This design was run with modified .lib files in place of the original ASAP7 PDK's. Gate delays, capacitances and power were changed (see the excerpt below), so these are not the results of the original ASAP7. The PDK's .lef, .gds and wire RC files are unchanged.

==> src/rtl/operand_fetch_unit.sv <==
`default_nettype none
// ============================================================================
// Module      : operand_fetch_unit
// Description : 6502 opcode/operand fetcher with full NMOS addressing-mode
//               decode and effective-address resolution. Define
//               FETCH_JMP_IND_BUG_EN to reproduce the JMP (ind) page-wrap bug.
// Revision    : 1.0 - initial release
// ============================================================================
module operand_fetch_unit #(
    parameter int                    ADDR_WIDTH   = 16,
    parameter int                    REG_WIDTH    = 8,
    parameter logic [ADDR_WIDTH-1:0] RESET_VECTOR = 16'hFFFC
) (
    input  logic                  phi1,
    input  logic                  reset,
    output logic                  mem_rd,
    output logic [ADDR_WIDTH-1:0] mem_addr,
    input  logic                  mem_ready,
    input  logic [REG_WIDTH-1:0]  mem_data,
    input  logic [REG_WIDTH-1:0]  x_in,
    input  logic [REG_WIDTH-1:0]  y_in,
    input  logic                  instr_ack,
    input  logic                  pc_load,
    input  logic [ADDR_WIDTH-1:0] pc_load_val,
    output logic                  instr_valid,
    output logic [REG_WIDTH-1:0]  opcode,
    output logic [3:0]            add_mode,
    output logic [REG_WIDTH-1:0]  imm,
    output logic [ADDR_WIDTH-1:0] eff_addr,
    output logic                  page_cross,
    output logic [ADDR_WIDTH-1:0] instr_pc,
    output logic [ADDR_WIDTH-1:0] pc
);

    localparam int c_hi_w = ADDR_WIDTH - REG_WIDTH;
    localparam logic [c_hi_w-1:0]     c_hi_zero  = '0;
    localparam logic [REG_WIDTH-1:0]  c_reg_one  = REG_WIDTH'(1);
    localparam logic [ADDR_WIDTH-1:0] c_addr_one = ADDR_WIDTH'(1);

    // Read states are encoded below CALC so "is a read state" is a compare.
    localparam logic [3:0] c_st_vec_lo = 4'd0;
    localparam logic [3:0] c_st_vec_hi = 4'd1;
    localparam logic [3:0] c_st_opc    = 4'd2;
    localparam logic [3:0] c_st_op1    = 4'd3;
    localparam logic [3:0] c_st_op2    = 4'd4;
    localparam logic [3:0] c_st_ptr_lo = 4'd5;
    localparam logic [3:0] c_st_ptr_hi = 4'd6;
    localparam logic [3:0] c_st_calc   = 4'd7;
    localparam logic [3:0] c_st_hold   = 4'd8;

    localparam logic [3:0] c_m_impl  = 4'd0;
    localparam logic [3:0] c_m_imm   = 4'd1;
    localparam logic [3:0] c_m_zpg   = 4'd2;
    localparam logic [3:0] c_m_zpg_x = 4'd3;
    localparam logic [3:0] c_m_zpg_y = 4'd4;
    localparam logic [3:0] c_m_abs   = 4'd5;
    localparam logic [3:0] c_m_abs_x = 4'd6;
    localparam logic [3:0] c_m_abs_y = 4'd7;
    localparam logic [3:0] c_m_x_ind = 4'd8;
    localparam logic [3:0] c_m_ind_y = 4'd9;
    localparam logic [3:0] c_m_ind   = 4'd10;
    localparam logic [3:0] c_m_rel   = 4'd11;

    logic [3:0]            r_state, w_state_n, r_mode, w_mode_n, w_dec_mode;
    logic                  r_mem_rd, r_instr_valid, r_page_cross;
    logic [ADDR_WIDTH-1:0] r_mem_addr, r_pc, w_pc_n, r_eff_addr, r_instr_pc;
    logic [REG_WIDTH-1:0]  r_opcode, r_op1, r_op2, w_op1_n, w_op2_n;
    logic [REG_WIDTH-1:0]  r_ptr_lo, r_ptr_hi, w_idx;
    logic                  w_done, w_read_n, w_two_byte, w_calc_cross;
    logic [ADDR_WIDTH-1:0] w_ptr_addr, w_ptr_hi_addr, w_next_addr, w_calc_addr, w_rel;
    logic [REG_WIDTH:0]    w_lo_sum, w_ind_sum;

    function automatic logic [3:0] f_decode(input logic [REG_WIDTH-1:0] op);
        logic [3:0] m;
        if (op[0]) begin
            // cc=01 column; undocumented cc=11 opcodes share it
            case (op[4:2])
                3'd0:    m = c_m_x_ind;
                3'd1:    m = c_m_zpg;
                3'd2:    m = c_m_imm;
                3'd3:    m = c_m_abs;
                3'd4:    m = c_m_ind_y;
                3'd5:    m = c_m_zpg_x;
                3'd6:    m = c_m_abs_y;
                default: m = c_m_abs_x;
            endcase
        end else begin
            case (op[4:2])
                3'd1:    m = c_m_zpg;
                3'd3:    m = c_m_abs;
                3'd5:    m = c_m_zpg_x;
                3'd7:    m = c_m_abs_x;
                default: m = c_m_impl;
            endcase
            if (op[4:0] == 5'b10000) m = c_m_rel;
            case (op[7:0])
                8'h20, 8'h4C:               m = c_m_abs;
                8'h6C:                      m = c_m_ind;
                8'hA0, 8'hA2, 8'hC0, 8'hE0: m = c_m_imm;
                8'h96, 8'hB6:               m = c_m_zpg_y;
                8'hBE:                      m = c_m_abs_y;
                default:                    m = m;
            endcase
        end
        return m;
    endfunction

    always_comb begin
        w_done     = r_mem_rd && mem_ready;
        w_dec_mode = f_decode(mem_data);
        w_two_byte = (r_mode == c_m_abs) || (r_mode == c_m_abs_x) ||
                     (r_mode == c_m_abs_y) || (r_mode == c_m_ind);
        w_state_n  = r_state;
        w_pc_n     = r_pc;
        w_op1_n    = r_op1;
        w_op2_n    = r_op2;
        w_mode_n   = r_mode;
        case (r_state)
            c_st_vec_lo: if (w_done) w_state_n = c_st_vec_hi;
            c_st_vec_hi: if (w_done) begin
                w_pc_n    = {mem_data, r_ptr_lo};
                w_state_n = c_st_opc;
            end
            c_st_opc: if (w_done) begin
                w_pc_n    = r_pc + c_addr_one;
                w_mode_n  = w_dec_mode;
                w_op1_n   = '0;
                w_op2_n   = '0;
                w_state_n = (w_dec_mode == c_m_impl) ? c_st_calc : c_st_op1;
            end
            c_st_op1: if (w_done) begin
                w_pc_n  = r_pc + c_addr_one;
                w_op1_n = mem_data;
                if (w_two_byte)
                    w_state_n = c_st_op2;
                else if ((r_mode == c_m_x_ind) || (r_mode == c_m_ind_y))
                    w_state_n = c_st_ptr_lo;
                else
                    w_state_n = c_st_calc;
            end
            c_st_op2: if (w_done) begin
                w_pc_n    = r_pc + c_addr_one;
                w_op2_n   = mem_data;
                w_state_n = (r_mode == c_m_ind) ? c_st_ptr_lo : c_st_calc;
            end
            c_st_ptr_lo: if (w_done) w_state_n = c_st_ptr_hi;
            c_st_ptr_hi: if (w_done) w_state_n = c_st_calc;
            c_st_calc:   w_state_n = c_st_hold;
            c_st_hold:   if (instr_ack) w_state_n = c_st_opc;
            default:     w_state_n = c_st_vec_lo;
        endcase

        case (w_mode_n)
            c_m_x_ind: w_ptr_addr = {c_hi_zero, w_op1_n + x_in};
            c_m_ind_y: w_ptr_addr = {c_hi_zero, w_op1_n};
            default:   w_ptr_addr = {w_op2_n, w_op1_n};
        endcase

        // r_mem_addr still holds the low pointer address when leaving PTR_LO
        if (r_mode == c_m_ind) begin
`ifdef FETCH_JMP_IND_BUG_EN
            w_ptr_hi_addr = {r_mem_addr[ADDR_WIDTH-1:REG_WIDTH],
                             r_mem_addr[REG_WIDTH-1:0] + c_reg_one};
`else
            w_ptr_hi_addr = r_mem_addr + c_addr_one;
`endif
        end else begin
            w_ptr_hi_addr = {c_hi_zero, r_mem_addr[REG_WIDTH-1:0] + c_reg_one};
        end

        case (w_state_n)
            c_st_vec_lo: w_next_addr = RESET_VECTOR;
            c_st_vec_hi: w_next_addr = RESET_VECTOR + c_addr_one;
            c_st_ptr_lo: w_next_addr = w_ptr_addr;
            c_st_ptr_hi: w_next_addr = w_ptr_hi_addr;
            default:     w_next_addr = w_pc_n;
        endcase
        w_read_n = (w_state_n <= c_st_ptr_hi);

        w_idx = ((r_mode == c_m_zpg_y) || (r_mode == c_m_abs_y)) ? y_in : x_in;
        w_lo_sum  = {1'b0, r_op1} + {1'b0, w_idx};
        w_ind_sum = {1'b0, r_ptr_lo} + {1'b0, y_in};
        w_rel     = r_pc + {{c_hi_w{r_op1[REG_WIDTH-1]}}, r_op1};
        w_calc_addr  = '0;
        w_calc_cross = 1'b0;
        case (r_mode)
            c_m_zpg:              w_calc_addr = {c_hi_zero, r_op1};
            c_m_zpg_x, c_m_zpg_y: w_calc_addr = {c_hi_zero, w_lo_sum[REG_WIDTH-1:0]};
            c_m_abs:              w_calc_addr = {r_op2, r_op1};
            c_m_abs_x, c_m_abs_y: begin
                w_calc_addr  = {r_op2 + REG_WIDTH'(w_lo_sum[REG_WIDTH]),
                                w_lo_sum[REG_WIDTH-1:0]};
                w_calc_cross = w_lo_sum[REG_WIDTH];
            end
            c_m_x_ind, c_m_ind:   w_calc_addr = {r_ptr_hi, r_ptr_lo};
            c_m_ind_y: begin
                w_calc_addr  = {r_ptr_hi + REG_WIDTH'(w_ind_sum[REG_WIDTH]),
                                w_ind_sum[REG_WIDTH-1:0]};
                w_calc_cross = w_ind_sum[REG_WIDTH];
            end
            c_m_rel: begin
                w_calc_addr  = w_rel;
                w_calc_cross = w_rel[ADDR_WIDTH-1:REG_WIDTH] != r_pc[ADDR_WIDTH-1:REG_WIDTH];
            end
            default: w_calc_addr = '0;
        endcase
    end

    always_ff @(posedge phi1) begin
        if (reset) begin
            r_state       <= c_st_vec_lo;
            r_mode        <= c_m_impl;
            r_mem_rd      <= 1'b0;
            r_mem_addr    <= '0;
            r_instr_valid <= 1'b0;
            r_opcode      <= '0;
            r_op1         <= '0;
            r_op2         <= '0;
            r_ptr_lo      <= '0;
            r_ptr_hi      <= '0;
            r_eff_addr    <= '0;
            r_page_cross  <= 1'b0;
            r_instr_pc    <= '0;
            r_pc          <= '0;
        end else if (pc_load && (r_state != c_st_vec_lo) && (r_state != c_st_vec_hi)) begin
            // Abandon any read; OPC re-issues with mem_rd low for this cycle
            r_pc          <= pc_load_val;
            r_instr_valid <= 1'b0;
            r_mem_rd      <= 1'b0;
            r_state       <= c_st_opc;
        end else begin
            r_state       <= w_state_n;
            r_pc          <= w_pc_n;
            r_op1         <= w_op1_n;
            r_op2         <= w_op2_n;
            r_mode        <= w_mode_n;
            r_instr_valid <= (w_state_n == c_st_hold);
            if (!(r_mem_rd && !mem_ready)) begin
                r_mem_rd <= w_read_n;
                if (w_read_n) r_mem_addr <= w_next_addr;
            end
            if (w_done) begin
                case (r_state)
                    c_st_vec_lo, c_st_ptr_lo: r_ptr_lo <= mem_data;
                    c_st_ptr_hi:              r_ptr_hi <= mem_data;
                    c_st_opc: begin
                        r_opcode   <= mem_data;
                        r_instr_pc <= r_mem_addr;
                    end
                    default: ;
                endcase
            end
            if (r_state == c_st_calc) begin
                r_eff_addr   <= w_calc_addr;
                r_page_cross <= w_calc_cross;
            end
        end
    end

    assign mem_rd      = r_mem_rd;
    assign mem_addr    = r_mem_addr;
    assign instr_valid = r_instr_valid;
    assign opcode      = r_opcode;
    assign add_mode    = r_mode;
    assign imm         = r_op1;
    assign eff_addr    = r_eff_addr;
    assign page_cross  = r_page_cross;
    assign instr_pc    = r_instr_pc;
    assign pc          = r_pc;

endmodule
`default_nettype wire

==> config.mk <==
export PLATFORM = asap7
export DESIGN_NAME = operand_fetch_unit
export DESIGN_NICKNAME = d
export VERILOG_FILES = /design/src/rtl/operand_fetch_unit.sv
export SDC_FILE = /design/constraint.sdc
export NUM_CORES = 1
export LEC_CHECK = 0
export BUFFER_PORTS_ARGS = -buffer_cell BUFx2_ASAP7_75t_R
export CAP_MARGIN = 10
export CORE_MARGIN = 1
export CORE_UTILIZATION = 52
export CORNER = TC
export DETAILED_ROUTE_END_ITERATION = 10
export MAX_ROUTING_LAYER = M5
export PLACE_DENSITY = 0.74
export SLEW_MARGIN = 20
export SYNTH_ARGS = -nofsm -noshare
export SYNTH_HDL_FRONTEND = slang
export SYNTH_SLANG_ARGS = --single-unit
export TC_NLDM_LIB_FILES = /design/modified/asap7sc7p5t_AO_RVT_TT_nldm_211120.lib /design/modified/asap7sc7p5t_INVBUF_RVT_TT_nldm_220122.lib /design/modified/asap7sc7p5t_OA_RVT_TT_nldm_211120.lib /design/modified/asap7sc7p5t_SIMPLE_RVT_TT_nldm_211120.lib /design/modified/asap7sc7p5t_SEQ_RVT_TT_nldm_220123.lib
==> constraint.sdc <==
# times in ps, capacitances in fF
create_clock -name phi1 -period 630 [get_ports phi1]
set_input_delay 94.5 -clock phi1 [delete_from_list [all_inputs] [get_ports phi1]]
set_output_delay 94.5 -clock phi1 [all_outputs]
set_load 1 [all_outputs]
==> asap7_excerpts/config.mk <==
# Excerpt of asap7/config.mk
# A value set with ?= is a default, which the design's own settings replace.
export DONT_USE_CELLS          = *x1p*_ASAP7* *xp*_ASAP7*
export DONT_USE_CELLS          += SDF* ICG*
export MIN_ROUTING_LAYER       ?= M2
export MIN_CLK_ROUTING_LAYER   ?= M4
export MAX_ROUTING_LAYER       ?= M7
==> asap7_excerpts/tech.lef <==
# Excerpt of asap7/lef/asap7_tech_1x_201209.lef
LAYER M2
  TYPE ROUTING ;
  DIRECTION HORIZONTAL ;
  WIDTH 0.018 ;
  PITCH 0.045 0.036 ;
END M2
LAYER M3
  TYPE ROUTING ;
  DIRECTION VERTICAL ;
  PITCH 0.036 ;
  WIDTH 0.018 ;
END M3
LAYER M4
  TYPE ROUTING ;
  DIRECTION HORIZONTAL ;
  PITCH 0.048 ;
  WIDTH 0.024 ;
END M4
LAYER M5
  TYPE ROUTING ;
  DIRECTION VERTICAL ;
  PITCH 0.048 ;
  WIDTH 0.024 ;
END M5
LAYER M6
  TYPE ROUTING ;
  DIRECTION HORIZONTAL ;
  PITCH 0.064 ;
  WIDTH 0.032 ;
END M6
LAYER M7
  TYPE ROUTING ;
  DIRECTION VERTICAL ;
  PITCH 0.064 ;
  WIDTH 0.032 ;
  TYPE ROUTING ;
  DIRECTION VERTICAL ;
END M7
# Excerpt of asap7/lef/asap7sc7p5t_28_R_1x_220121a.lef
SITE asap7sc7p5t
  CLASS CORE ;
  SIZE 0.054 BY 0.270 ;
END asap7sc7p5t
==> asap7_excerpts/setRC.tcl <==
# Excerpt of asap7/setRC.tcl
# Resistance in kohm and capacitance in fF, per um of wire. Final timing uses extracted values instead.
set_layer_rc -layer M2 -resistance 4.62311E-02 -capacitance 1.84542E-01
set_layer_rc -layer M3 -resistance 3.63251E-02 -capacitance 1.53955E-01
set_layer_rc -layer M4 -resistance 2.03083E-02 -capacitance 1.89434E-01
set_layer_rc -layer M5 -resistance 1.93005E-02 -capacitance 1.71593E-01
set_layer_rc -layer M6 -resistance 1.18619E-02 -capacitance 1.76146E-01
set_layer_rc -layer M7 -resistance 1.25311E-02 -capacitance 1.47030E-01
set_wire_rc -signal -resistance 3.23151E-02 -capacitance 1.73323E-01
set_wire_rc -clock -resistance 5.13971E-02 -capacitance 1.44549E-01
==> asap7_excerpts/modified/cells.lib <==
/* modified .lib: these are not the original PDK's values */
/* Excerpt of the modified library that the flow read. It holds, for a selection of cell families,
   the type with the most total area after synthesis of run 1. Some cells of the worst setup path
   after synthesis of run 1 are included. Some of that path's arcs have their delay table, with only
   the index points near the path's slews and loads. Of an arc's conditions, only those that set its
   delay on the path are kept. Further tables are examples, with their first few index points only.
   Units and nominal conditions, the same in each file, are given once. Everything else is left out.
   */
/* /design/modified/asap7sc7p5t_AO_RVT_TT_nldm_211120.lib (modified) */
library (asap7sc7p5t_AO_RVT_TT_nldm_211120) {
  delay_model : table_lookup;
  capacitive_load_unit (1,ff);
  leakage_power_unit : "1pW";
  time_unit : "1ps";
  voltage_unit : "1V";
  input_threshold_pct_fall : 50;
  input_threshold_pct_rise : 50;
  nom_voltage : 0.7;
  output_threshold_pct_fall : 50;
  output_threshold_pct_rise : 50;
  slew_lower_threshold_pct_fall : 10;
  slew_lower_threshold_pct_rise : 10;
  slew_upper_threshold_pct_fall : 90;
  slew_upper_threshold_pct_rise : 90;
  lu_table_template (delay_template_7x7_x1) {
    variable_1 : input_net_transition;
    variable_2 : total_output_net_capacitance;
  }
  cell (AO21x1_ASAP7_75t_R) {
    area : 0.08748;
    leakage_power () {
      value : 200.199;
    }
    pin (Y) {
      direction : output;
      function : "(A1 * A2) + (B)";
    }
    pin (A1) {
      direction : input;
      capacitance : 0.528224;
    }
    pin (A2) {
      direction : input;
      capacitance : 0.541519;
    }
    pin (B) {
      direction : input;
      capacitance : 0.5422;
    }
  }
  cell (AO32x1_ASAP7_75t_R) {
    area : 0.11664;
    pin (Y) {
      direction : output;
      function : "(A1 * A2 * A3) + (B1 * B2)";
      timing () {
        related_pin : "A2";
        timing_sense : positive_unate;
        timing_type : combinational;
        when : "(A1 * A3 * B1 * !B2)";
        cell_fall (delay_template_7x7_x1) {
          index_1 ("5, 10, 20");
          index_2 ("0.72, 1.44, 2.88");
          values ( \
            "29.5847, 33.1985, 39.2372", \
            "31.0209, 34.633, 40.6849", \
            "33.7578, 37.3845, 43.4247" \
          );
        }
      }
    }
    pin (A1) {
      direction : input;
      capacitance : 0.477279;
    }
    pin (A2) {
      direction : input;
      capacitance : 0.396028;
    }
    pin (A3) {
      direction : input;
      capacitance : 0.442061;
    }
    pin (B1) {
      direction : input;
      capacitance : 0.420898;
    }
    pin (B2) {
      direction : input;
      capacitance : 0.381076;
    }
  }
}
/* /design/modified/asap7sc7p5t_INVBUF_RVT_TT_nldm_220122.lib (modified) */
library (asap7sc7p5t_INVBUF_RVT_TT_nldm_211120) {
  lu_table_template (delay_template_7x7_x1) {
    variable_1 : input_net_transition;
    variable_2 : total_output_net_capacitance;
  }
  cell (BUFx2_ASAP7_75t_R) {
    area : 0.0729;
    leakage_power () {
      value : 163.711;
    }
    pin (Y) {
      direction : output;
      function : "A";
      timing () {
        related_pin : "A";
        timing_sense : positive_unate;
        timing_type : combinational;
        cell_fall (delay_template_7x7_x1) {
          index_1 ("5, 10, 20, 40");
          index_2 ("2.88, 5.76, 11.52");
          values ( \
            "19.7963, 24.6381, 33.542", \
            "21.3667, 26.2091, 35.1135", \
            "24.6736, 29.4543, 38.4525", \
            "30.7479, 35.6092, 44.5495" \
          );
        }
      }
    }
    pin (A) {
      direction : input;
      capacitance : 0.646478;
    }
  }
  cell (INVx1_ASAP7_75t_R) {
    area : 0.04374;
    leakage_power () {
      value : 91.5743;
    }
    pin (Y) {
      direction : output;
      function : "!A";
      timing () {
        related_pin : "A";
        timing_sense : negative_unate;
        timing_type : combinational;
        cell_fall (delay_template_7x7_x1) {
          index_1 ("10, 20, 40, 80");
          index_2 ("0.72, 1.44, 2.88, 5.76");
          values ( \
            "6.09329, 8.02608, 11.7211, 19.0779", \
            "7.98382, 10.5657, 14.5373, 21.8806", \
            "10.4825, 14.0799, 19.4207, 27.6887", \
            "13.7124, 18.7371, 26.2253, 37.2426" \
          );
        }
      }
    }
    pin (A) {
      direction : input;
      capacitance : 0.725316;
    }
  }
}
/* /design/modified/asap7sc7p5t_OA_RVT_TT_nldm_211120.lib (modified) */
library (asap7sc7p5t_OA_RVT_TT_nldm_211120) {
  lu_table_template (delay_template_7x7_x1) {
    variable_1 : input_net_transition;
    variable_2 : total_output_net_capacitance;
  }
  power_lut_template (power_template_7x7_x1) {
    variable_1 : input_transition_time;
    variable_2 : total_output_net_capacitance;
  }
  cell (OA211x2_ASAP7_75t_R) {
    area : 0.11664;
    leakage_power () {
      value : 294.71;
    }
    pin (Y) {
      direction : output;
      function : "(A1 * B * C) + (A2 * B * C)";
      timing () {
        related_pin : "A1";
        timing_sense : positive_unate;
        timing_type : combinational;
        cell_rise (delay_template_7x7_x1) {
          index_1 ("5, 10");
          index_2 ("1.44, 2.88");
          values ( \
            "35.4269, 41.0649", \
            "37.3244, 42.9695" \
          );
        }
      }
      internal_power () {
        related_pin : "C";
        when : "(!A1 * A2 * B)";
        rise_power (power_template_7x7_x1) {
          index_1 ("5, 10");
          index_2 ("1.44, 2.88");
          values ( \
            "0.213468, 0.220479", \
            "0.211232, 0.218402" \
          );
        }
      }
    }
    pin (A1) {
      direction : input;
      capacitance : 0.541782;
    }
    pin (A2) {
      direction : input;
      capacitance : 0.573768;
    }
    pin (B) {
      direction : input;
      capacitance : 0.437131;
    }
    pin (C) {
      direction : input;
      capacitance : 0.448944;
    }
  }
}
/* /design/modified/asap7sc7p5t_SIMPLE_RVT_TT_nldm_211120.lib (modified) */
library (asap7sc7p5t_SIMPLE_RVT_TT_nldm_211120) {
  lu_table_template (delay_template_7x7_x1) {
    variable_1 : input_net_transition;
    variable_2 : total_output_net_capacitance;
  }
  power_lut_template (power_template_7x7_x1) {
    variable_1 : input_transition_time;
    variable_2 : total_output_net_capacitance;
  }
  cell (AND2x2_ASAP7_75t_R) {
    area : 0.08748;
    pin (Y) {
      direction : output;
      function : "(A * B)";
      timing () {
        related_pin : "B";
        timing_sense : positive_unate;
        timing_type : combinational;
        cell_rise (delay_template_7x7_x1) {
          index_1 ("10, 20, 40, 80");
          index_2 ("1.44, 2.88");
          values ( \
            "25.2504, 29.5769", \
            "28.9081, 33.2027", \
            "35.0227, 39.4223", \
            "43.1104, 47.5578" \
          );
        }
      }
    }
    pin (A) {
      direction : input;
      capacitance : 0.521992;
    }
    pin (B) {
      direction : input;
      capacitance : 0.568428;
    }
  }
  cell (AND3x1_ASAP7_75t_R) {
    area : 0.08748;
    leakage_power () {
      value : 189.429;
    }
    pin (Y) {
      direction : output;
      function : "(A * B * C)";
    }
    pin (A) {
      direction : input;
      capacitance : 0.636935;
    }
    pin (B) {
      direction : input;
      capacitance : 0.597256;
    }
    pin (C) {
      direction : input;
      capacitance : 0.596473;
    }
  }
  cell (MAJx2_ASAP7_75t_R) {
    area : 0.13122;
    leakage_power () {
      value : 393.282;
    }
    pin (Y) {
      direction : output;
      function : "(A * B) + (A * C) + (B * C)";
      timing () {
        related_pin : "B";
        timing_sense : positive_unate;
        timing_type : combinational;
        when : "(A * !C)";
        cell_fall (delay_template_7x7_x1) {
          index_1 ("10, 20");
          index_2 ("1.44, 2.88");
          values ( \
            "24.021, 26.8498", \
            "26.3098, 29.1529" \
          );
        }
      }
    }
    pin (A) {
      direction : input;
      capacitance : 0.681285;
    }
    pin (B) {
      direction : input;
      capacitance : 1.28559;
    }
    pin (C) {
      direction : input;
      capacitance : 1.09327;
    }
  }
  cell (NAND2x1_ASAP7_75t_R) {
    area : 0.08748;
    leakage_power () {
      value : 166.049;
    }
    pin (Y) {
      direction : output;
      function : "(!A) + (!B)";
      timing () {
        related_pin : "A";
        timing_sense : negative_unate;
        timing_type : combinational;
        cell_rise (delay_template_7x7_x1) {
          index_1 ("5, 10, 20");
          index_2 ("0.72, 1.44, 2.88");
          values ( \
            "9.23562, 11.8738, 17.0193", \
            "10.7623, 13.4871, 18.6154", \
            "14.0181, 16.6915, 21.8834" \
          );
        }
      }
    }
    pin (A) {
      direction : input;
      capacitance : 0.970379;
    }
    pin (B) {
      direction : input;
      capacitance : 0.970524;
    }
  }
  cell (NOR2x1_ASAP7_75t_R) {
    area : 0.08748;
    leakage_power () {
      value : 165.767;
    }
    pin (Y) {
      direction : output;
      function : "(!A * !B)";
      timing () {
        related_pin : "A";
        timing_sense : negative_unate;
        timing_type : combinational;
        cell_rise (delay_template_7x7_x1) {
          index_1 ("5, 10");
          index_2 ("0.72, 1.44, 2.88");
          values ( \
            "12.3449, 16.0767, 23.4285", \
            "14.3448, 18.1061, 25.4961" \
          );
        }
      }
    }
    pin (A) {
      direction : input;
      capacitance : 1.12152;
    }
    pin (B) {
      direction : input;
      capacitance : 1.13924;
    }
  }
  cell (OR2x2_ASAP7_75t_R) {
    area : 0.08748;
    leakage_power () {
      value : 355.941;
    }
    pin (Y) {
      direction : output;
      function : "(A) + (B)";
      timing () {
        related_pin : "A";
        timing_sense : positive_unate;
        timing_type : combinational;
        cell_rise (delay_template_7x7_x1) {
          index_1 ("5, 10");
          index_2 ("1.44, 2.88, 5.76");
          values ( \
            "14.5783, 17.2365, 21.9918", \
            "15.9683, 18.6391, 23.3966" \
          );
        }
      }
    }
    pin (A) {
      direction : input;
      capacitance : 0.53712;
    }
    pin (B) {
      direction : input;
      capacitance : 0.55201;
    }
  }
  cell (XNOR2x2_ASAP7_75t_R) {
    area : 0.16038;
    leakage_power () {
      value : 279.114;
    }
    pin (Y) {
      direction : output;
      function : "(A * B) + (!A * !B)";
      internal_power () {
        related_pin : "B";
        when : "!A";
        rise_power (power_template_7x7_x1) {
          index_1 ("5, 10, 20");
          index_2 ("1.44, 2.88, 5.76");
          values ( \
            "0.543557, 0.552257, 0.560806", \
            "0.539163, 0.547502, 0.555738", \
            "0.532691, 0.541031, 0.549735" \
          );
        }
      }
    }
    pin (A) {
      direction : input;
      capacitance : 1.21582;
    }
    pin (B) {
      direction : input;
      capacitance : 1.17544;
    }
  }
  cell (XOR2x1_ASAP7_75t_R) {
    area : 0.17496;
    pin (Y) {
      direction : output;
      function : "(A * !B) + (!A * B)";
      timing () {
        related_pin : "B";
        timing_sense : positive_unate;
        timing_type : combinational;
        when : "!A";
        cell_rise (delay_template_7x7_x1) {
          index_1 ("10, 20, 40, 80");
          index_2 ("0.72, 1.44");
          values ( \
            "25.3264, 29.0603", \
            "28.7635, 32.548", \
            "34.1994, 37.9838", \
            "41.695, 45.5632" \
          );
        }
      }
    }
    pin (A) {
      direction : input;
      capacitance : 1.89875;
    }
    pin (B) {
      direction : input;
      capacitance : 1.90322;
    }
  }
}
/* /design/modified/asap7sc7p5t_SEQ_RVT_TT_nldm_220123.lib (modified) */
library (asap7sc7p5t_SEQ_RVT_TT_nldm_220123) {
  lu_table_template (delay_template_7x7) {
    variable_1 : input_net_transition;
    variable_2 : total_output_net_capacitance;
  }
  power_lut_template (passive_power_template_7x1) {
    variable_1 : input_transition_time;
  }
  cell (DFFHQNx1_ASAP7_75t_R) {
    area : 0.2916;
    leakage_power () {
      value : 349.2;
    }
    pin (QN) {
      direction : output;
      function : "IQN";
      timing () {
        related_pin : "CLK";
        timing_sense : non_unate;
        timing_type : rising_edge;
        cell_rise (delay_template_7x7) {
          index_1 ("5, 10");
          index_2 ("0.72, 1.44, 2.88");
          values ( \
            "39.3839, 43.4771, 50.1437", \
            "40.8335, 44.9313, 51.5994" \
          );
        }
      }
    }
    pin (CLK) {
      direction : input;
      capacitance : 0.517462;
      internal_power () {
        when : "(!D * !QN)";
        fall_power (passive_power_template_7x1) {
          index_1 ("5, 10");
          values ( \
            "1.06734, 1.06095" \
          );
        }
      }
    }
    pin (D) {
      direction : input;
      capacitance : 0.609116;
    }
    ff (IQN,IQNN) {
      clocked_on : "CLK";
      next_state : "!D";
    }
  }
}
Results with the modified .lib:
Word-level counts from Yosys, hierarchy flattened:

Index checks and enable logic that the tools add are counted.

* word-level logic and storage cells: 137
* flip-flop bits (word level): 115
* output and inout port bits: 87

* muxes and demuxes: 37
* bitwise operators: 2
* eq/ne operators: 44
* add/subtract/negate cells: 9
* order comparisons: 1
* reductions and logical operators: 29

Operator list (number)
* one-hot mux 16 bit (7 select lines): 1
* two-way mux 16 bit: 4
* one-hot mux 16 bit (2 select lines): 2
* one-hot mux 16 bit (4 select lines): 1
* equality test 8 bit, second input constant: 7
* two-way mux 4 bit: 12
* equality test 4 x 3 -> 1 bit, second input constant: 10
* two-way mux 8 bit: 5
* one-hot mux 4 bit (9 select lines): 1
* adder 16 x 1 -> 16 bit, second input constant: 2
* equality test 4 bit, second input constant: 8
* one-hot mux 8 bit (2 select lines): 2
* one-hot mux 4 bit (7 select lines): 1
* one-hot mux 4 bit (5 select lines): 1
* adder 8 x 8 -> 9 bit: 2
* adder 16 bit: 1
* adder 8 x 1 -> 8 bit: 2
* equality test 4 x 2 -> 1 bit, second input constant: 4
* equality test 8 x 7 -> 1 bit, second input constant: 2
* OR reduction 2 bit: 7
* equality test 3 bit, second input constant: 4
* logical NOT 4 bit: 3
* one-hot mux 3 bit (4 select lines): 1
* AND reduction 3 bit: 4
* 22 further kinds: 35

Depth between registers and ports, before layout:

Gate-level depths: netlist of run 1.

* word-level depth: 11
* gate-level depth with buffers: 18

Least setup slack after synthesis of run 1:

Ideal clock, no wire load.

* path type: in2reg
* start: input port mem_ready
* end: register r_mem_addr[7] (netlist: mem_addr[7])
* arrival time: 526.4 ps
* path slack: 86.1 ps
* setup time: 17.5 ps
* stages: 16
* data required time: 612.5 ps
* cell sequence: BUFx2 > AND3x1 > BUFx2 > AO32x1 > AND2x2 > FAx1 > INVx1 > FAx1 > INVx1 > MAJx2 > OA21x2 > OAI21x1 > AND3x1 > XOR2x1 > AND2x2 > OA211x2

* longest elaborated chain between the ends: 6

Ends and longest elaborated chain
* start, declared: RTL line 18 `input logic mem_ready,`
* logical AND 1 bit: RTL line 109 `w_done = r_mem_rd && mem_ready;`
* two-way mux 8 bit (tied with other cells): RTL line 131 `c_st_op1: if (w_done) begin`
* one-hot mux 8 bit (2 select lines) / two-way mux 4 bit (equally long branches): RTL line 118 `case (r_state)`
* adder 8 bit / equality test 4 bit (equally long branches): RTL line 154, 153
* one-hot mux 16 bit (2 select lines): RTL line 153 `case (w_mode_n)`
* one-hot mux 16 bit (4 select lines): RTL line 171 `case (w_state_n)`
* end signal, assigned: RTL line 240 `if (w_read_n) r_mem_addr <= w_next_addr;`
* end, declared: RTL line 66 `logic [ADDR_WIDTH-1:0] r_mem_addr, r_pc, w_pc_n, r_eff_addr, r_instr_pc;`

Several ways; a longest one is shown, not always the timed one.
A chain may end at the register's enable or synchronous reset.

Final worst setup path of run 1:

* start: register r_state[1]
* end: register r_mem_addr[7] (netlist: mem_addr[7])

* longest elaborated chain between the ends: 5

Ends and longest elaborated chain
* start, declared: RTL line 64 `logic [3:0] r_state, w_state_n, r_mode, w_mode_n, w_dec_mode;`
* start signal, assigned: RTL line 211 `r_state <= c_st_vec_lo;`
* start signal, assigned: RTL line 230 `r_state <= c_st_opc;`
* start signal, assigned: RTL line 232 `r_state <= w_state_n;`
* equality test 4 x 2 -> 1 bit / nonzero test 4 bit (equally long branches): RTL line 118, 225
* one-hot mux 8 bit (2 select lines) (tied with other cells): RTL line 118
* adder 8 bit (tied with other cells): RTL line 154 `c_m_x_ind: w_ptr_addr = {c_hi_zero, w_op1_n + x_in};`
* one-hot mux 16 bit (2 select lines) / NOT 1 bit (equally long branches)
* one-hot mux 16 bit (4 select lines) / AND reduction 3 bit (equally long branches)

Several ways; a longest one is shown, not always the timed one.

The excerpt's cells in the synthesized netlist of run 1:

Instances and area
* DFFHQNx1: number 114, total area 33.242 µm²
* OA211x2: number 110, total area 12.830 µm²
* XNOR2x2: number 52, total area 8.340 µm²
* NAND2x1: number 83, total area 7.261 µm²
* INVx1: number 153, total area 6.692 µm²
* AO21x1: number 62, total area 5.424 µm²
* OR2x2: number 62, total area 5.424 µm²
* BUFx2: number 66, total area 4.811 µm²
* MAJx2: number 27, total area 3.543 µm²
* AND3x1: number 37, total area 3.237 µm²
* AO32x1: number 24, total area 2.799 µm²
* AND2x2: number 30, total area 2.624 µm²
* NOR2x1: number 19, total area 1.662 µm²
* XOR2x1: number 1, total area 0.175 µm²
* types not in the excerpt (37): number 277, total area 35.634 µm²
* total: number 1117, total area 133.699 µm²

Cell delays on the worst setup path before layout of run 1:

Ideal clock, no wire load.

* path type: in2reg
* input arrival: 94.5 ps

Arcs
* BUFx2: arc A->Y, edge in and out fall->fall, input transition 0.0 ps, fanout 10, output load 6.33 fF, cell delay 24.0 ps, output arrival 118.5 ps
* AND3x1: arc C->Y, edge in and out fall->fall, input transition 23.5 ps, fanout 3, output load 1.55 fF, cell delay 29.4 ps, output arrival 147.9 ps
* BUFx2: arc A->Y, edge in and out fall->fall, input transition 16.5 ps, fanout 10, output load 4.91 fF, cell delay 26.9 ps, output arrival 174.8 ps
* AO32x1: arc A2->Y, edge in and out fall->fall, input transition 19.3 ps, fanout 3, output load 2.33 fF, cell delay 40.9 ps, output arrival 215.7 ps
* AND2x2: arc B->Y, edge in and out fall->fall, input transition 23.7 ps, fanout 1, output load 1.70 fF, cell delay 31.4 ps, output arrival 247.0 ps
* FAx1: arc CI->CON, edge in and out fall->rise, input transition 13.1 ps, fanout 1, output load 0.73 fF, cell delay 16.8 ps, output arrival 263.9 ps
* INVx1: arc A->Y, edge in and out rise->fall, input transition 27.8 ps, fanout 2, output load 2.99 fF, cell delay 16.7 ps, output arrival 280.6 ps
* FAx1: arc CI->CON, edge in and out fall->rise, input transition 20.1 ps, fanout 2, output load 1.94 fF, cell delay 26.4 ps, output arrival 307.0 ps
* INVx1: arc A->Y, edge in and out rise->fall, input transition 43.0 ps, fanout 1, output load 1.29 fF, cell delay 13.6 ps, output arrival 320.6 ps
* MAJx2: arc B->Y, edge in and out fall->fall, input transition 14.9 ps, fanout 1, output load 0.65 fF, cell delay 23.6 ps, output arrival 344.2 ps
* OA21x2: arc A2->Y, edge in and out fall->fall, input transition 7.7 ps, fanout 2, output load 1.80 fF, cell delay 34.5 ps, output arrival 378.7 ps
* OAI21x1: arc A1->Y, edge in and out fall->rise, input transition 17.1 ps, fanout 1, output load 0.60 fF, cell delay 18.5 ps, output arrival 397.2 ps
* AND3x1: arc B->Y, edge in and out rise->rise, input transition 20.8 ps, fanout 1, output load 1.90 fF, cell delay 38.8 ps, output arrival 435.9 ps
* XOR2x1: arc B->Y, edge in and out rise->rise, input transition 28.4 ps, fanout 1, output load 0.57 fF, cell delay 30.2 ps, output arrival 466.2 ps
* AND2x2: arc B->Y, edge in and out rise->rise, input transition 20.2 ps, fanout 1, output load 0.54 fF, cell delay 26.3 ps, output arrival 492.5 ps
* OA211x2: arc A1->Y, edge in and out rise->rise, input transition 9.7 ps, fanout 1, output load 0.61 fF, cell delay 34.0 ps, output arrival 526.4 ps

* arrival time: 526.4 ps
* data required time: 612.5 ps
* path slack: 86.1 ps

Results with the modified .lib:
==> results of run 1 <==
sequential cells by signal, indices dropped and copies added (netlist names):
name / flops
r_state: 4
page_cross: 1
mem_addr: 16
add_mode: 4
mem_rd: 1
r_ptr_hi: 8
pc: 16
eff_addr: 16
r_ptr_lo: 8
imm: 8
r_op2: 8
opcode: 8
instr_pc: 16
routing by layer:
layer	routed length, um	up-vias	share of wire
M7	0	-	0
M6	0	0	0
M5	108	0	0.030
M4	396	122	0.11
M3	1790	800	0.50
M2	1260	6063	0.35
M1	-	4094	-
synthesized netlist by cell type (all sizes together), types with 26 or more instances:
library cell	n	area share
AO221	26	0.028
INV	156	0.052
NAND2	83	0.054
OR2	62	0.041
AND2	32	0.022
BUF	79	0.049
MAJ	27	0.026
XNOR2	53	0.064
OR3	42	0.027
AO21	63	0.041
OA211	110	0.096
AND3	38	0.025
OA21	39	0.030
DFFHQN	114	0.25
through the flow:
step | instances | setup slack (ps) | power [mW] | area [um2]
after floorplan | 1117 | 86.1 | 0.760 | 134
after global placement | 1295 | 56.8 | 0.800 | 141
after detailed placement | 1295 | 50.4 | 0.801 | 141
after CTS | 1326 | 79.9 | 1.14 | 147
after global routing | 1328 | 59.3 | 1.16 | 147
final | 1328 | 73.1 | 1.14 | 147
cell families (layout without fill, tap and decap cells):
family / count (synthesis) / in the layout / share of synthesized area
compound gates: 348 / 348 / 0.310
simple gates: 315 / 315 / 0.217
buf+inv: 235 / 328 / 0.101
flops: 114 / 114 / 0.249
xor+xnor: 67 / 67 / 0.0806
fa+ha+maj: 38 / 38 / 0.0433
power breakdown:
| part | internal, mW | leakage, nW | total, mW | switching (mW) |
|---|---|---|---|---|
| sequential | 0.462 | 38.4 | 0.496 | 0.0340 |
| clock | 0.246 | 10.3 | 0.353 | 0.107 |
| combinational | 0.168 | 196 | 0.296 | 0.127 |
| total | 0.876 | 245 | 1.14 | 0.268 |
critical path, delay by kind of cell (launching register included):
kind	cells	cell delay, ps
adders and majority gates	3	70
AOI/OAI and AO/OA	4	142
xor gates and xnor gates	1	32
buffers and inverters	3	63
DFF	1	77
and+or+nand+nor	4	151
layout make-up:
| cell class | count | area [um2] | share of cell area |
|---|---|---|---|
| tap | 118 | 3.44 | 0.0234 |
| sequential | 114 | 33.2 | 0.226 |
| multi-input combinational | 768 | 87.0 | 0.592 |
| inverter | 156 | 6.97 | 0.0475 |
| clock buffer | 27 | 5.39 | 0.0367 |
| clock inverter | 4 | 0.335 | 0.00228 |
| timing repair buffer | 141 | 10.5 | 0.0714 |
final timing paths:
kind / start / endpoint / depth (start not counted)
worst max register to register: r_state[1] / mem_addr[7] / 15
worst max-delay path: r_state[1] / mem_addr[7] / 15
worst min register to register: eff_addr[10] / eff_addr[10] / 1
worst min-delay path: pc_load_val[12] / pc[12] / 2
==> impl_results.md, run 1 <==
- DIE WIDTH: 18.0 um
- Maximum net fanout on the critical path: 12
- Asr flop ratio synth: 0
- Vias: about 11000
- Maximum number of pins on one net before global-route repair: 70
- Die Area: 325 um2
- Proportion of layout cells with a drive suffix above 1: 0.450
- Clock Sink Count: around 110
- Most frequent cell on the critical path: INVx1_ASAP7_75t_R
- Share of the clock period used by the worst path: 0.884
- Count of instances resized after the clock tree is built: 0
- Number of instances in the synthesized netlist: ~1100
- Run status: complete, no violations
- Clock-pin slew on the worst setup and hold paths: ~16 ps
- Initial core utilization: 0.525
- Final Hold Slack: roughly 54 ps
- Vias in the first global route: approximately 10000
- Wire length after detailed routing: around 3500 um
- Time the final worst path needs with I/O delays and setup: approximately 560 ps
- Synthesized net count: roughly 1200
- Transition time at the pin with the least slew margin: between 150 and 200 ps
- Remaining antenna violation count: 0
- Post-CTS setup buffer count: 0
- Required time reported for the critical path endpoint: 701 ps
- # rows: 59
- Global-route wire length before repair: 5350 um
- Average wire per cell in the routed design: between 2 and 3 um
- Synth-to-Final Area Change: 9.85%
- DRT iter0 DRCs: approximately 340
- Count of unique library cells instantiated by Yosys: around 50
- Number of DRC violations after detailed routing: 0
- Accumulated negative setup slack: 0 ps
- # diodes: 0
- M3 layer usage reported by global route: 0.276
- Max Root-Sink Buffers: 2
- Aggregate global-route resource usage: 0.170
- Largest voltage drop on the vdd net: roughly 3.2 mV
- Global-route track usage on M4: 0.0288
- Post-synthesis average cell area: roughly 0.12 um2
- Cell Area, Synth: between 100 and 150 um2
- Remaining global-route overflow: 0
- TritonRoute pass-1 iters: 5
- Unrepaired setup endpoints after global routing: no
- Slew Viols, Final: 0
- Core outline area: approximately 250 um2
- Max-cap violations: 0
- Detail Placement HPWL: ~2700 um
- Achievable frequency: roughly 1800 MHz
- H-tree depth: 4
- Final net count: 1254
- Most used cells in the layout excluding fill and tap cells: INVx1_ASAP7_75t_R, BUFx2_ASAP7_75t_R, DFFHQNx1_ASAP7_75t_R, OA211x2_ASAP7_75t_R, NAND2x1_ASAP7_75t_R
- Most common library cell in the layout ignoring fill and taps: INVx1_ASAP7_75t_R
- Data arrival time of the critical path: approximately 630 ps
- GR peak layer: M2
- Fillcell total: 1408
- Register bit count reported by yosys: roughly 110
- Maximum cell stage delay along the critical path: 77 ps
- Sequential area share after synthesis: 0.249
- Primary FF master, synth: DFFHQNx1_ASAP7_75t_R
- Final Hold Viols: 0
- TritonCTS clock tree: built
- Type of the tightest min-delay check: in -> reg
- Clock insertion delay at the later pin of the skew report: ~90 ps
- Number of port buffers: roughly 130
- Worst setup path class: reg -> reg
- Worst setup skew after layout: 13.7 ps
- M2 track demand over resource: 0.295
- Worst path slowest cell: DFFHQNx1_ASAP7_75t_R
- Number of top-level design ports: 132
- Via density per instance: ~8.3
- Die height: 18.0 um
- Final GP Congestion: 0.670
- Element type at the critical path start: register
- Worst-path cell chain: INVx1 > AND3x1 > AO32x1 > AND2x2 > FAx1 > INVx1 > FAx1 > INVx1 > MAJx2 > OA21x2 > OAI21x1 > AND3x1 > XOR2x1 > AND2x2 > OA211x2
- Number of buffers inserted for hold repair after clock tree synthesis: 0
- Library cell used as clock root buffer: BUFx4_ASAP7_75t_R
- Worst slew margin relative to its limit: 0.376
- Number of endpoints failing setup at the final stage: 0
- Syn. warnings: 1
- Static leakage: between 200 and 250 nW
- Worst R2R Setup Slack: 73 ps
- Number of CTS-inserted buffers: 17
- Sort of element at the end of the critical path: register
- Power density over cell area: a little under 8000 nW/um2
- Final core utilization: 0.577
No activity file was read; power rests on OpenSTA's default activity.
==> run 2: changes to the inputs <==
Settings changed: ABC_AREA set to 1.
Results with the modified .lib:
==> run 2 against run 1 <==
Effect of this change:
- worst setup slack improved by 29 ps
- combinational power rose by 130%
- synthesized area rose by 15%
- worst hold slack improved by 1.6 ps
- clock power fell by 7.6%
- via count rose by 14%
- critical path depth rose by 5
- maximum frequency rose by 5.4%
- non-clock buffer count did not move
- register-to-register slack improved by 29 ps
- clock skew fell by 7.8 ps
- critical path type unchanged
- largest cell class unchanged
==> impl_results.md, run 2 <==
- Number of buffers inserted for hold repair after clock tree synthesis: 0
- Data arrival time of the critical path: about 600 ps
- Post-synth top area cell: DFFHQNx1_ASAP7_75t_R
- DRT iter0 DRCs: roughly 340
- Count of unique library cells instantiated by Yosys: 41
- Count of instances resized after the clock tree is built: 0
- Wire length after detailed routing: 3840 um
- Minimum setup slack after placement: 104 ps
- Synth cell count leaders: INVx1_ASAP7_75t_R, NAND2x1_ASAP7_75t_R, DFFHQNx1_ASAP7_75t_R, OA21x2_ASAP7_75t_R, AO21x1_ASAP7_75t_R
- Syn. warnings: 1
- Aggregate global-route resource usage: 0.164
- Die height: around 19 um
- Total cell area at the placement stage: 163 um2
- Buffers and inverters on the worst path: 4
- Fraction of power consumed by the clock network: 0.203
- Origin of the worst setup path: add_mode[0]
- Vias in the first global route: about 11000
- Power dissipated by switching net loads: roughly 0.54 mW
- Post-synthesis average cell area: 0.107 um2
- Number of CTS-inserted buffers: 17
- Fillcell total: 1637
- Part of the total power dissipated in sequential elements: 0.369
- Static leakage: 264 nW
- Worst setup path class: reg -> reg
- Primary FF master, synth: DFFHQNx1_ASAP7_75t_R
- Achievable frequency: about 1900 MHz
- Time the final worst path needs with I/O delays and setup: approximately 530 ps
- Share of the clock period used by the worst path: 0.838
- Area used by multi-input combinational logic: roughly 100 um2
- Part of the total power dissipated in combinational logic: 0.427
- Transition time at the pin with the least slew margin: roughly 180 ps
- Power density over cell area: 9470 nW/um2
- Minimum setup slack in the final design: around 100 ps
- Worst Min Path Start: pc_load_val[0]
- Asr flop ratio synth: 0
- Die Area: 369 um2
- Clock Sink Count: about 110
- Most frequent cell on the critical path: NAND2x1_ASAP7_75t_R
- DIE WIDTH: slightly below 20 um
- Largest delay share family, worst path: simple AND/OR/NAND/NOR gates
- Sequential area share after synthesis: 0.216
- Proportion of layout cells with a drive suffix above 1: 0.289
- Switching part of the total: 0.334
- TritonCTS clock tree: built
- TritonRoute pass-1 iters: 4
- Most used cells in the layout excluding fill and tap cells: INVx1_ASAP7_75t_R, NAND2x1_ASAP7_75t_R, BUFx2_ASAP7_75t_R, DFFHQNx1_ASAP7_75t_R, OA21x2_ASAP7_75t_R
- Accumulated negative setup slack: 0 ps
- Max-cap violations: 0
- Detail Placement HPWL: between 3000 and 4000 um
- Element type at the critical path start: register
- Cell with the most instances after synthesis: INVx1_ASAP7_75t_R
- Largest voltage drop on the vdd net: 2.86 mV
- Initial core utilization: 0.528
- Final core utilization: 0.579
- Number of DRC violations after detailed routing: 0
- Worst slew margin relative to its limit: 0.445
- Library cell used as clock root buffer: BUFx4_ASAP7_75t_R
- Required time reported for the critical path endpoint: roughly 700 ps
- Sort of element at the end of the critical path: register
- Final Hold Viols: 0
- Final GP Congestion: 0.725
- Vias: 12600
- Synthesized net count: between 1000 and 1500
- Via density per instance: ~7.5
- Maximum number of pins on one net before global-route repair: a little over 40
- Average wire per cell in the routed design: approximately 2.3 um
- Startpoint of the most critical register-to-register path: add_mode[0]
- Run status: complete, no violations
- Slew Viols, Final: 0
- H-tree depth: 4
- Power Internal: 1.07 mW
- Synth-to-Final Area Change: 9.76%
- Type of the tightest min-delay check: in -> reg
- Core outline area: 292 um2
- # diodes: 0
- Worst path slowest cell: DFFHQNx1_ASAP7_75t_R
- Final net count: between 1500 and 2000
- Max Root-Sink Buffers: 2
- Remaining global-route overflow: 0
- Global-route wire length before repair: ~5800 um
- FF/Latch Area: between 30 and 40 um2
- Number of instances in the synthesized netlist: about 1400
- Most common library cell in the layout ignoring fill and taps: INVx1_ASAP7_75t_R
- Clock insertion delay at the later pin of the skew report: 84 ps
- Worst-path cell chain: INVx6 > NAND2x2 > INVx3 > OR3x2 > NOR2x1 > AO21x1 > OR2x2 > FAx1 > NAND2x1 > NAND2x1 > NAND3x1 > NAND2x1 > INVx1 > FAx1 > NAND2x1 > INVx1 > OAI21x1 > OAI21x1 > AOI21x1 > OA21x2
- Maximum cell stage delay along the critical path: 80 ps
- Post-CTS setup buffer count: 0
- Number of port buffers: approximately 130
- Largest cells by area after synthesis: DFFHQNx1_ASAP7_75t_R, NAND2x1_ASAP7_75t_R, INVx1_ASAP7_75t_R, OA21x2_ASAP7_75t_R, NAND3x1_ASAP7_75t_R
- Maximum net fanout on the critical path: 13
- Number of top-level design ports: about 130
- # rows: 63
- Register bit count reported by yosys: 114
- Worst setup skew after layout: slightly below 6 ps
- Cell Area, Synth: between 150 and 200 um2
- Final std cell area, no fill: 169 um2
- Clock-pin slew on the worst setup and hold paths: between 15 and 20 ps
- Remaining antenna violation count: 0
- Share of Yosys cell area claimed by the top area cell type: 0.216
- Number of endpoints failing setup at the final stage: 0
- Unrepaired setup endpoints after global routing: no
run 2: through the flow:
| stage | hold WS [ps] | instances | power (mW) |
|---|---|---|---|
| after global placement | 55.8 | 1643 | 1.28 |
| after CTS | 54.0 | 1677 | 1.60 |
| final | 55.3 | 1677 | 1.60 |
| after detailed placement | 55.7 | 1645 | 1.28 |
| after floorplan | 53.2 | 1437 | 1.19 |
| after global routing | 52.2 | 1677 | 1.64 |
run 2: power by group through the flow:
stage / registers [mW] / logic, mW / clock network (mW)
finish: 0.591 / 0.684 / 0.326
global placement: 0.604 / 0.674 / 0
global route: 0.594 / 0.709 / 0.333
CTS: 0.591 / 0.681 / 0.326
detailed placement: 0.605 / 0.679 / 0
floorplan: 0.589 / 0.600 / 0
run 2: path summary, 6_finish.rpt:
path            endpoint  slack (ps)  cells past startpoint
min reg2reg  eff_addr[5]          56                      1
max          eff_addr[7]         102                     20
max reg2reg  eff_addr[7]         102                     20
min                pc[0]          55                      2
run 2: worst reg2reg max path, delay by kind of cell (launching register included):
| kind | cells | stage delay (ps) |
|---|---|---|
| simple gates | 9 | 196 |
| compound gates | 5 | 125 |
| flops | 1 | 80 |
| buf+inv | 4 | 60 |
| fa+ha+maj | 2 | 55 |
run 2: layer usage:
metal | track usage | share of wire | routed length [um] | vias up
M5 | 0.0293 | 0.032 | 122 | 0
M4 | 0.0243 | 0.11 | 430 | 138
M6 | - | 0 | 0 | 0
M2 | 0.291 | 0.36 | 1390 | 6698
M3 | 0.264 | 0.49 | 1900 | 910
M7 | - | 0 | 0 | -
M1 | - | - | - | 4829
run 2: cell families after synthesis:
family / Yosys count / share of synthesized area
simple gates: 537 / 0.347
buf+inv: 373 / 0.125
compound gates: 371 / 0.265
xor+xnor: 27 / 0.0281
fa+ha+maj: 15 / 0.0180
flops: 114 / 0.216
run 2: cell type report:
| type | count | share of cell area |
|---|---|---|
| multi-input combinational | 950 | 0.600 |
| sequential | 114 | 0.197 |
| inverter | 314 | 0.0850 |
| timing repair buffer | 141 | 0.0627 |
| clock buffer | 19 | 0.0237 |
| tap | 126 | 0.0217 |
| clock inverter | 13 | 0.00991 |
==> run 3: changes to the inputs <==
Settings changed: ABC_AREA 1 to 0, PLACE_DENSITY 0.74 to 0.77.
Clock period 630 ps to 420 ps, I/O delays scaled along.
Results with the modified .lib:
==> run 3 against run 2 <==
Effect of this change:
- the flow now finishes with violations (negative setup slack)
- combinational power fell by 18%
- largest cell class unchanged
- non-clock buffer count rose by 170
- first-iteration DRC count fell by 8.7%
- wire length is 0.89% lower
==> impl_results.md, run 3 (same netlist as run 1, synthesis figures left out) <==
- Run status: complete, but fails checks
- Failing checks: negative setup slack
- Clock insertion delay at the later pin of the skew report: roughly 85 ps
- Synth-to-Final Area Change: 22.5%
- Final GP Congestion: ~0.7
- Proportion of layout cells with a drive suffix above 1: 0.530
- Sort of element at the end of the critical path: register
- Number of buffers inserted for hold repair after clock tree synthesis: 0
- Library cell used as clock root buffer: BUFx4_ASAP7_75t_R
- Unrepaired setup endpoints after global routing: yes
- Origin of the worst setup path: add_mode[0]
- Detail Placement HPWL: about 2900 um
- Remaining global-route overflow: 0
- TritonRoute pass-1 iters: 6
- Final net count: between 1000 and 1500
- Count of non-filler cells in the finished layout: 1500
- Minimum setup slack in the final design: -69.2 ps
- Global-route wire length before repair: around 5700 um
- Element type at the critical path start: register
- Wire length after detailed routing: ~3800 um
- Number of endpoints failing setup at the final stage: 29
- Worst setup path class: reg -> reg
- Total cell area at the placement stage: around 150 um2
- Cell count after placement: 1446
- Vias in the first global route: 10900
- Transition time at the pin with the least slew margin: between 150 and 200 ps
- Slew Viols, Final: 0
- Share of the clock period used by the worst path: 1.16
- Max Root-Sink Buffers: 2
- # rows: slightly below 60
- Maximum number of pins on one net before global-route repair: 49
- Aggregate global-route resource usage: 0.182
- Type of the tightest min-delay check: in -> reg
- Number of top-level design ports: approximately 130
- Maximum cell stage delay along the critical path: between 50 and 60 ps
- Die Area: between 300 and 400 um2
- Vias: around 12000
- Initial core utilization: 0.525
- Worst setup skew after layout: approximately 6.8 ps
- DRT iter0 DRCs: around 310
- Largest voltage drop on the vdd net: approximately 6.7 mV
- Number of DRC violations after detailed routing: 0
- Achievable frequency: between 2000 and 2500 MHz
- Static leakage: around 280 nW
- Core outline area: about 250 um2
- # diodes: 0
- Number of CTS-inserted buffers: 17
- Data arrival time of the critical path: 564 ps
- Startpoint of the most critical register-to-register path: add_mode[0]
- Maximum net fanout on the critical path: 2
- Max-cap violations: 0
- Most common library cell in the layout ignoring fill and taps: BUFx3_ASAP7_75t_R
- Time the final worst path needs with I/O delays and setup: about 500 ps
- Final Hold Viols: 0
- Most used cells in the layout excluding fill and tap cells: BUFx3_ASAP7_75t_R, INVx1_ASAP7_75t_R, BUFx2_ASAP7_75t_R, DFFHQNx1_ASAP7_75t_R, OA211x2_ASAP7_75t_R
- Average wire per cell in the routed design: 2.54 um
- H-tree depth: 4
- Clock Sink Count: approximately 110
- Worst Min Path Start: pc_load_val[14]
- DIE WIDTH: between 15 and 20 um
- Final std cell area, no fill: about 160 um2
- Worst-path cell chain: XNOR2x1 > AND3x1 > AND2x2 > AOI21x1 > OR2x2 > FAx1 > INVx1 > MAJx2 > MAJx2 > FAx1 > INVx1 > OA222x2 > OA211x2 > OAI21x1 > OA211x2
- Number of port buffers: 131
- TritonCTS clock tree: built
- Worst path slowest cell: OA211x2_ASAP7_75t_R
- Remaining antenna violation count: 0
- Minimum setup slack after placement: -66.7 ps
- Required time reported for the critical path endpoint: roughly 500 ps
- Power density over cell area: ~11000 nW/um2
- Worst slew margin relative to its limit: 0.426
- Largest delay share family, worst path: compound AO/OA/AOI/OAI gates
- Clock-pin slew on the worst setup and hold paths: 15 ps
- Buffers and inverters on the worst path: 2
- Die height: approximately 18 um
- Via density per instance: about 8.0
-- run 3: changes by cell type in the layout (fill, tap and decap cells not counted), moves of 41 or more --
cell	change
NAND2x1_ASAP7_75t_R	-182
BUFx3_ASAP7_75t_R	+161
INVx1_ASAP7_75t_R	-140
OA211x2_ASAP7_75t_R	+83
OA21x2_ASAP7_75t_R	-69
NAND3x1_ASAP7_75t_R	-59
AOI21x1_ASAP7_75t_R	-56
XNOR2x2_ASAP7_75t_R	+48
OR2x2_ASAP7_75t_R	+41
-- run 3: power by group --
part           switching (mW)  internal (mW)  total [mW]
registers              0.0370          0.692       0.729
clock network           0.186          0.363       0.550
logic                   0.228          0.329       0.558
-- run 3: what timing repair did --
item                       CTS  global route
gates resized for setup     17             1
setup buffers               13             8
gates cloned                 2             0
pin swaps                   60            26
setup endpoints to repair   29            29
-- run 3: final timing paths --
| check | to | slack, ps | cells past startpoint |
|---|---|---|---|
| setup reg to reg | eff_addr[4] | -69 | 15 |
| hold / removal | pc[14] | 24 | 2 |
| hold reg to reg | eff_addr[1] | 54 | 1 |
| setup / recovery | eff_addr[4] | -69 | 15 |
-- run 3: cell type report --
type                       instances  area [um2]
fill                            1279        90.8
clock inverter                    11        1.71
timing repair buffer             311        25.9
multi-input combinational        769        87.5
inverter                         156        7.07
clock buffer                      21        4.88
tap                              118        3.44
sequential                       114        33.3
-- run 3: per-stage QoR --
stage | total power [mW] | util | setup TNS [ps] | hold slack, ps
CTS | 1.82 | 0.641 | -1004 | 22.8
detailed placement | 1.28 | 0.607 | -1492 | 52.9
global placement | 1.27 | 0.607 | -1359 | 53.8
finish | 1.84 | 0.643 | -1268 | 23.7
global route | 1.86 | 0.643 | -1472 | 19.8
floorplan | 1.14 | - | -1309 | 51.2
-- run 3: worst reg2reg max path: cells and delay by family (launching register included) --
family	cells	stage delay, ps
AOI/OAI and AO/OA	5	166
adders and majority gates	4	111
and+or+nand+nor	3	92
DFF	1	52
xor gates and xnor gates	1	37
buffers and inverters	2	21
-- run 3: layer usage --
layer | vias to the layer above | track usage | wire length [um] | part of all wire
M1 | 4437 | - | - | -
M5 | 0 | 0.0269 | 106 | 0.028
M3 | 1001 | 0.312 | 2000 | 0.52
M4 | 148 | 0.0346 | 474 | 0.12
M2 | 6443 | 0.300 | 1230 | 0.32
M6 | 0 | - | 0 | 0
M7 | - | - | 0 | 0
